**src/rtl/dw_conv_pkg.sv**
```systemverilog
// rtl/dw_conv_pkg.sv - shared ratio, counter-width and config-check helpers for the width converters
package dw_conv_pkg;

    // Number of narrow lanes that make up one wide word.
    function automatic int unsigned conv_ratio(input int unsigned wide_dw, input int unsigned narrow_dw);
        return (narrow_dw == 0) ? 0 : wide_dw / narrow_dw;
    endfunction

    // One mask bit per lane.
    function automatic int unsigned lane_mask_width(input int unsigned wide_dw, input int unsigned narrow_dw);
        return conv_ratio(wide_dw, narrow_dw);
    endfunction

    // Lane counter width; never narrower than one bit.
    function automatic int unsigned conv_cnt_width(input int unsigned ratio);
        return (ratio < 2) ? 1 : $clog2(ratio);
    endfunction

    // Both converters require an integral ratio of at least two lanes.
    function automatic bit conv_cfg_ok(input int unsigned wide_dw, input int unsigned narrow_dw);
        return (narrow_dw != 0) && (wide_dw % narrow_dw == 0) && (wide_dw / narrow_dw >= 2);
    endfunction

endpackage

```
**src/rtl/dw_up_converter_counter.sv**
```systemverilog
// rtl/dw_up_converter_counter.sv - generic up/down counter with clear, load and overflow flag
module dw_up_converter_counter #(
    parameter int unsigned WIDTH           = 4,
    parameter bit          STICKY_OVERFLOW = 1'b0
) (
    input  logic             clk_i,
    input  logic             rst_ni,
    input  logic             clear_i,
    input  logic             en_i,
    input  logic             load_i,
    input  logic             down_i,
    input  logic [WIDTH-1:0] d_i,
    output logic [WIDTH-1:0] q_o,
    output logic             overflow_o
);

    logic [WIDTH-1:0] cnt_q, cnt_d;
    logic             ovf_q, ovf_d;

    // Next count: clear beats load beats count; overflow flags a wrap in either direction.
    always_comb begin
        cnt_d = cnt_q;
        ovf_d = STICKY_OVERFLOW ? ovf_q : 1'b0;
        if (clear_i) begin
            cnt_d = '0;
            ovf_d = 1'b0;
        end else if (load_i) begin
            cnt_d = d_i;
        end else if (en_i) begin
            if (down_i) begin
                cnt_d = cnt_q - WIDTH'(1);
                if (cnt_q == '0) ovf_d = 1'b1;
            end else begin
                cnt_d = cnt_q + WIDTH'(1);
                if (&cnt_q) ovf_d = 1'b1;
            end
        end
    end

    // Count and overflow registers.
    always_ff @(posedge clk_i or negedge rst_ni) begin
        if (!rst_ni) begin
            cnt_q <= '0;
            ovf_q <= 1'b0;
        end else begin
            cnt_q <= cnt_d;
            ovf_q <= ovf_d;
        end
    end

    assign q_o        = cnt_q;
    assign overflow_o = ovf_q;

endmodule

```
**src/rtl/dw_up_converter.sv**
```systemverilog
// rtl/dw_up_converter.sv - packs narrow beats into wide words with lane mask and early flush
module dw_up_converter
    import dw_conv_pkg::*;
#(
    parameter int unsigned  INPUT_DW  = 64,
    parameter int unsigned  OUTPUT_DW = 512,
    localparam int unsigned UP_RATIO  = conv_ratio(OUTPUT_DW, INPUT_DW),
    localparam int unsigned CNT_WIDTH = conv_cnt_width(UP_RATIO)
) (
    input  logic                 clk_i,
    input  logic                 rst_ni,
    input  logic [INPUT_DW-1:0]  data_i,
    input  logic                 valid_i,
    input  logic                 last_i,
    output logic                 ready_o,
    output logic [OUTPUT_DW-1:0] data_o,
    output logic [UP_RATIO-1:0]  strb_o,
    output logic                 valid_o,
    input  logic                 ready_i
);

    if (!conv_cfg_ok(OUTPUT_DW, INPUT_DW)) begin : g_cfg_check
        $fatal(1, "dw_up_converter: OUTPUT_DW must be a multiple of INPUT_DW with ratio >= 2");
    end

    typedef logic [UP_RATIO-1:0][INPUT_DW-1:0] word_t;

    word_t                 buf_q, buf_d;
    logic [UP_RATIO-1:0]   mask_q, mask_d;
    word_t                 out_q, out_d;
    logic [UP_RATIO-1:0]   strb_q, strb_d;
    logic                  valid_q, valid_d;
    logic                  pend_q, pend_d;
    logic [CNT_WIDTH-1:0]  cnt_q;
    logic                  cnt_ovf_unused;

    word_t                 word_data;
    logic [UP_RATIO-1:0]   word_strb;
    logic                  accept;
    logic                  complete;
    logic                  out_free;

    // ready_o depends only on registered state, never on ready_i.
    assign ready_o  = !pend_q;
    assign accept   = valid_i && ready_o;
    assign complete = accept && (last_i || (cnt_q == CNT_WIDTH'(UP_RATIO - 1)));
    assign out_free = !valid_q || ready_i;

    dw_up_converter_counter #(
        .WIDTH           (CNT_WIDTH),
        .STICKY_OVERFLOW (1'b0)
    ) u_lane_cnt (
        .clk_i      (clk_i),
        .rst_ni     (rst_ni),
        .clear_i    (complete),
        .en_i       (accept),
        .load_i     (1'b0),
        .down_i     (1'b0),
        .d_i        ('0),
        .q_o        (cnt_q),
        .overflow_o (cnt_ovf_unused)
    );

    // Assembly buffer as it looks with the current beat merged into its lane.
    always_comb begin
        word_data = buf_q;
        word_strb = mask_q;
        if (accept) begin
            word_data[cnt_q] = data_i;
            word_strb[cnt_q] = 1'b1;
        end
    end

    // Hand completed words to the output register, or park them as pending when it is busy.
    always_comb begin
        buf_d   = word_data;
        mask_d  = word_strb;
        out_d   = out_q;
        strb_d  = strb_q;
        valid_d = valid_q;
        pend_d  = pend_q;
        if (valid_q && ready_i) begin
            valid_d = 1'b0;
        end
        if (complete) begin
            if (out_free) begin
                out_d   = word_data;
                strb_d  = word_strb;
                valid_d = 1'b1;
                buf_d   = '0;
                mask_d  = '0;
            end else begin
                pend_d  = 1'b1;
            end
        end else if (pend_q && out_free) begin
            out_d   = buf_q;
            strb_d  = mask_q;
            valid_d = 1'b1;
            pend_d  = 1'b0;
            buf_d   = '0;
            mask_d  = '0;
        end
    end

    // Assembly buffer, output register and pending flag.
    always_ff @(posedge clk_i or negedge rst_ni) begin
        if (!rst_ni) begin
            buf_q   <= '0;
            mask_q  <= '0;
            out_q   <= '0;
            strb_q  <= '0;
            valid_q <= 1'b0;
            pend_q  <= 1'b0;
        end else begin
            buf_q   <= buf_d;
            mask_q  <= mask_d;
            out_q   <= out_d;
            strb_q  <= strb_d;
            valid_q <= valid_d;
            pend_q  <= pend_d;
        end
    end

    assign data_o  = out_q;
    assign strb_o  = strb_q;
    assign valid_o = valid_q;

endmodule

```
**config.mk**
```make
export PLATFORM = ihp-sg13g2
export DESIGN_NAME = dw_up_converter
export DESIGN_NICKNAME = d
export VERILOG_FILES = /design/src/rtl/dw_conv_pkg.sv /design/src/rtl/dw_up_converter_counter.sv /design/src/rtl/dw_up_converter.sv
export SDC_FILE = /design/constraint.sdc
export NUM_CORES = 2
export LEC_CHECK = 0
export ABC_AREA = 1
export BUFFER_PORTS_ARGS = -buffer_cell sg13g2_buf_4
export CORE_MARGIN = 20
export CORE_UTILIZATION = 46
export DETAILED_ROUTE_END_ITERATION = 10
export PLACE_DENSITY = 0.69
export SYNTH_ARGS = -nofsm -noshare
export SYNTH_HDL_FRONTEND = slang
export SYNTH_SLANG_ARGS = --single-unit
```
**constraint.sdc**
```tcl
create_clock -name clk_i -period 1.49 [get_ports clk_i]
set_clock_uncertainty 0.15 [all_clocks]
set_input_delay 0.3725 -clock clk_i [delete_from_list [all_inputs] [get_ports clk_i]]
set_output_delay 0.3725 -clock clk_i [all_outputs]
set_load 0.02 [all_outputs]
```
After elaboration in Yosys (flattened, before gate mapping)

Cells that the tools add are included.

Output and inout port bits: 522
Register bits: 1045
Word-level logic and storage cells: 69
Bits in writable memories: 0
Input bits: 69
Latch bits: 0
ROM bits: 0
Memories kept: 0

Equal/unequal tests: 3
Reduce and logical (&&, ||, !) cells: 13
Multipliers: 0
Shift operators: 0
Bitwise operators: 1
Div/mod/pow operators: 0
Add/sub/neg operators: 1
Order comparisons: 2
Mux-type cells: 28

Operator list:

| operator              | count |
|---|---|
| $mux W512             | 7 |
| $bwmux W512           | 1 |
| $demux W64 S3         | 1 |
| $mux W64              | 1 |
| $mux W8               | 7 |
| $mux W1               | 8 |
| $or A8 B8 Y8          | 1 |
| $mux W3               | 2 |
| $logic_and A1 B1 Y1   | 5 |
| $lt A3 B4 Y1 const B  | 1 |
| $reduce_and A2 Y1     | 2 |
| $reduce_bool A2 Y1    | 2 |
| $add A3 B1 Y3 const B | 1 |
| $demux W1 S3          | 1 |
| $eq A3 B3 Y1 const B  | 1 |
| $ge A3 B1 Y1 const B  | 1 |
| $logic_not A1 Y1      | 2 |
| $logic_or A1 B1 Y1    | 2 |
| $ne A2 B1 Y1 const B  | 1 |
| $ne A2 B2 Y1 const B  | 1 |

Longest topological paths before layout

Depth in word-level cells: 8
Depth in mapped cells: 13
Gate-level depth less buffers: 9

Hierarchy

A second synthesis with hierarchy kept.

Cell total of the unflattened synthesis: 6172
Area, all modules: 96930.7 µm²

By module, submodules not included:

| module                  | cells an instance | times used | sequential area each (µm²) | area an instance (µm²) |
|---|---|---|---|---|
| dw_up_converter         | 6126              | 1          | 51046.3                    | 96400.9 |
| dw_up_converter_counter | 46                | 1          | 196.0                      | 529.8 |

Worst setup path before layout

No wires, ideal clock.

Kind: input-to-reg
Start: input last_i
End: register buf_q[100] (netlist name)
Data arrival time: 1.200 ns
Path buffers: 6
Required time: 1.211 ns
Slack: 0.011 ns
Setup time: 0.129 ns
Cell stages on the path: 11
Cell sequence: inv_1 nand2_2 nand3_1 buf_4 nand2_2 buf_8 buf_16 buf_16 buf_8 buf_8 nor3_1

RTL lines:

| what                   | RTL line               | text |
|---|---|---|
| start: declaration     | dw_up_converter.sv:14  | `input logic last_i,` |
| end signal: assignment | dw_up_converter.sv:115 | `buf_q <= buf_d;` |
| end: declaration       | dw_up_converter.sv:28  | `word_t buf_q, buf_d;` |

Worst setup path in the final report

Start: register u_lane_cnt.cnt_q[2] (netlist: u_lane_cnt.q_o[2])
End: register out_q, in the netlist data_o[469]

Cells in the longest elaborated chain, start to end: 8
Elaborated cells on any way between the ends: 15
Classes of those cells: order compare: 2; eq/ne: 2; mux: 6; reduce/logical: 5

RTL lines:

| what                                                                      | RTL line                      | text |
|---|---|---|
| start: declaration                                                        | dw_up_converter_counter.sv:17 | `logic [WIDTH-1:0] cnt_q, cnt_d;` |
| start signal: assignment                                                  | dw_up_converter_counter.sv:46 | `cnt_q <= cnt_d;` |
| $lt A3 B4 Y1 (not written as such) / $ge A3 B1 Y1 (equally long branches) | dw_up_converter.sv:69         | `word_data[cnt_q] = data_i;` |
| $logic_and A1 B1 Y1 (not written as such)                                 | dw_up_converter.sv:69         |  |
| $mux W64 (not written as such)                                            | dw_up_converter.sv:69         |  |
| $demux W64 S3                                                             | dw_up_converter.sv:69         |  |
| $bwmux W512                                                               | dw_up_converter.sv:69         |  |
| $mux W512                                                                 | dw_up_converter.sv:68         | `if (accept) begin` |
| $mux W512                                                                 | dw_up_converter.sv:86         | `if (out_free) begin` |
| $mux W512                                                                 | dw_up_converter.sv:85         | `if (complete) begin` |
| end signal: assignment                                                    | dw_up_converter.sv:117        | `out_q <= out_d;` |
| end: declaration                                                          | dw_up_converter.sv:30         | `word_t out_q, out_d;` |

Several ways; a longest one is shown, not always the timed one. The select of a mux whose other input is x is not followed.
A chain may end at the register's enable or synchronous reset.

==> impl_summary.md <==
Synthesis
The sequential share of the synthesized area is 0.504. For this run, the number of Yosys warnings is 1. The post-synthesis xor/xnor area fraction is 0. The simple-gate area share of the yosys netlist is 0.378. By area, the combinational part of the netlist is dominated by simple AND/OR/NAND/NOR gates. Counting distinct cell types in the post-synthesis netlist gives 22.

The mean instance size in the synthesized netlist is 15.8 sq um. The library cell with the largest summed area after synthesis is sg13g2_dfrbpq_1. The number of instances in the synthesized netlist is 6440. Sorting the synthesized cells by area gives the leading types as sg13g2_dfrbpq_1 50%, sg13g2_nor2_1 8.2%, sg13g2_nand2_1 7.2%.

The net count after synthesis is 6509. The total of flip-flops plus latches after synthesis is 1045. The synthesized netlist occupies a cell area of 102000 sq um.

The area share of the leading cell type in the synthesized netlist is 0.504. Of the post-synthesis cell area, the part taken by muxes is 0. The post-synthesis compound-gate area fraction is 0.0192.

Floorplanning
Pin placement for this block handled 591 I/O pins. The initialized floorplan defines 123 standard-cell rows. The horizontal die dimension is 510 microns.

The area of the core is 218000 sq um. The die covers 260000 sq um. In this run the vertical extent of the chip is 510 microns. For this configuration, the core starts out at a cell density of 0.465.

Tap insertion was completed with 0 tapcells.

Timing
The final number of hold-violating endpoints came to 0. The slack of the critical path is -0.0916 ns. For the pin with the worst max-slew slack, the measured transition is 0.292 ns. The upper clock frequency limit is 632 MHz. Subtracting the final worst setup slack from the clock period gives 1.58 ns. Headroom to the max-slew limit came out at 0.883. The count of pins over their slew limit was 0. Of the available clock period, the critical path in the final layout requires 1.06.

Setup violations remaining at the end of the flow were counted as 444. The tightest hold path in the finished design has a slack of 0.146 ns. The number of max-fanout violations in the final report is 1. Setup repair after global routing could not meet its margin everywhere.

Cells and area
The count of nets after finishing is 8573. The non-filler instance count after layout is 8509. The area added between synthesis and finish is 33.8%. In the final layout, the share of cells above drive strength 1 is 0.283.

Once layout is done, the placed cells without fillers occupy 136000 sq um. In the layout the commonest cells are 1041 x sg13g2_dfrbpq_1, 980 x sg13g2_nor2_1, 932 x sg13g2_nand2_1. The most common cell after layout, fill and taps aside is sg13g2_dfrbpq_1.

Pwr
The worst voltage drop across the vdd grid is 34.8 mV. The overall power consumption is 121000 uW. In this run the power density over the cells is 887 nW/um^2. The leakage power of the design is 6.42 uW.

Setup path
Of all nets on the critical path, the largest fanout is 8. In this run the worst setup path begins at u_lane_cnt.q_o[2]$_DFFE_PN0P_. The capturing instance or port of the critical path is data_o[469]$_DFFE_PN0P_. The endpoint identified for the worst register-to-register timing path is data_o[469]$_DFFE_PN0P_. Walking the worst path, the cells encountered are buf_1, nand2_2, nor2_1, buf_8, buf_4, buf_1, nor2_1, a21oi_1, nand2_1, o21ai_1. Setup slack on the worst reg-to-reg path comes out at -0.09 ns.

STA classifies the critical path startpoint as a flop. The setup path with the least slack is of type reg2reg. The worst register-to-register path begins at u_lane_cnt.q_o[2]$_DFFE_PN0P_. On the worst path, the slowest cell contributes a delay of 0.20 ns. The cell at the slowest stage of the critical path is sg13g2_dfrbpq_2. STA classifies the critical path endpoint as a flop. The worst reg-to-reg path cell count is 10. The required arrival time at the worst endpoint is 1.62 ns. At the worst endpoint, the arrival time is 1.71 ns.

Placement
The detailed placement HPWL is 217 mm. In this run, placement finished with an instance count of 8212. Prior to clock tree synthesis, the placed netlist has a worst setup slack of -0.584 ns. The placed instance area is 122000 sq um. During placement, the flow inserted port buffers numbering 590. The placer congestion estimate is 0.540.

Clock tree
The total number of H-tree levels is 5. The CTS buffer count is 180. CTS saw 1045 sinks. The tree is rooted in a sg13g2_buf_16. TritonCTS built the clock tree. The clock-pin slew on the worst setup and hold paths is 0.03 ns. The maximum clock insertion buffer count is 4.

The later-pin clock latency in the skew report is 0.42 ns.

Global route
The first global-routing pass estimated 402 mm of wire. Entering global routing, the biggest net connects 17 pins. In the global route stage, overall resource usage came out at 0.136. The initial antenna violation count is 2.

Global routing finished with a remaining overflow of 0. The number of global-route vias before repair is 50037.

Detailed routing
The routed length per instance is 33.3 microns. In this run the remaining antenna-violating nets after routing total 0. After detailed routing, the Metal3 layer carries 130 mm of wire. The via count normalized by instance count is 5.89.

For this block, the routed nets add up to 283 mm of wire. The first detailed-routing pass ran for 5 iterations. The Metal2 layer wirelength in the final routing is 141 mm. The via count is 50079. After detailed routing, the number of remaining DRC violations is 0. The detailed router finished its first iteration with 3064 violations. The routed wire length on Metal4 is 12.5 mm.

Outcome
The final reports fail on fanout limit, setup timing. The flow ran to the end, but the final reports show violations.

Worst hold path
The worst min-delay path category is reg2reg. The hold path depth is 2.

Run
The reported max-cap violation count is 0.
[through the flow]
stage | utilization | TNS, ns
2_1_floorplan | - | 0
3_3_place_gp | 0.556 | -205.94
3_5_place_dp | 0.557 | -271.34
4_1_cts | 0.611 | -6.84
5_1_grt | 0.623 | -86.27
6_report | 0.623 | -12.96
[layer usage]
metal   track usage  vias to the layer above  part of all wire
Metal1            -                    25392                 -
Metal2        0.317                    23165              0.50
Metal3        0.228                     1498              0.46
Metal4      0.00696                       24             0.044
Metal5            0                        -           0.00091
[state kept, by name, indices dropped and copies added (netlist names)]
signal,count
buf_q,512
data_o,512
mask_q,8
strb_o,8
u_lane_cnt.q_o,3
pend_q,1
valid_o,1
[layout make-up]
cell class                 count  area (sq um)
timing repair buffer        2454         33700
sequential                  1045         51200
clock buffer                 184          8320
inverter                     212          1170
fill                       10754         82400
multi-input combinational   4611         41500
antenna                        3          16.3
[critical path, delay by kind of cell, from the launching register on]
kind / cells / cell delay (ns)
flops: 1 / 0.20
simple gates: 4 / 0.39
compound gates: 2 / 0.21
buf+inv: 4 / 0.49
[cells in the mapped netlist, drive strengths merged]
cell type	n
nand2b	257
dfrbpq	1045
nor2b	449
nand3b	384
o21ai	72
buf	572
nand3	388
nor2	1238
a21oi	143
inv	212
nand2	1295
nor3	385
[logic make-up (layout without fill, tap and decap cells)]
kind of cell | count (synthesis) | in the layout
simple gates | 4396 | 4396
other cells | 0 | 3
compound gates | 215 | 215
flops | 1045 | 1045
buf+inv | 784 | 2850
[what timing repair did]
action / in CTS / in global routing
setup endpoints to repair: 828 / 925
hold buffers: 59 / 0
resized for setup: 390 / 302
pin swaps: 35 / 34
setup buffers: 34 / 33
endpoints found under the hold margin: 62 / 0
[report_power, final]
group	total, uW	internal (uW)	switching, uW
clock	27000	17900	9050
sequential	56300	52300	4000
combinational	37300	18900	18400
total	121000	89100	31500
[worst min-delay path by stage]
stage	from	endpoint	slack, ns
after detailed placement	mask_q[0]$_DFF_PN0_	mask_q[0]$_DFF_PN0_	0.14
after floorplan	mask_q[0]$_DFF_PN0_	mask_q[0]$_DFF_PN0_	0.12
after global routing	data_i[9]	buf_q[201]$_DFF_PN0_	0.07
after global placement	mask_q[0]$_DFF_PN0_	mask_q[0]$_DFF_PN0_	0.13
after CTS	data_i[9]	buf_q[201]$_DFF_PN0_	0.05
final	mask_q[6]$_DFF_PN0_	mask_q[6]$_DFF_PN0_	0.15
No activity file was read; power rests on OpenSTA's default activity.
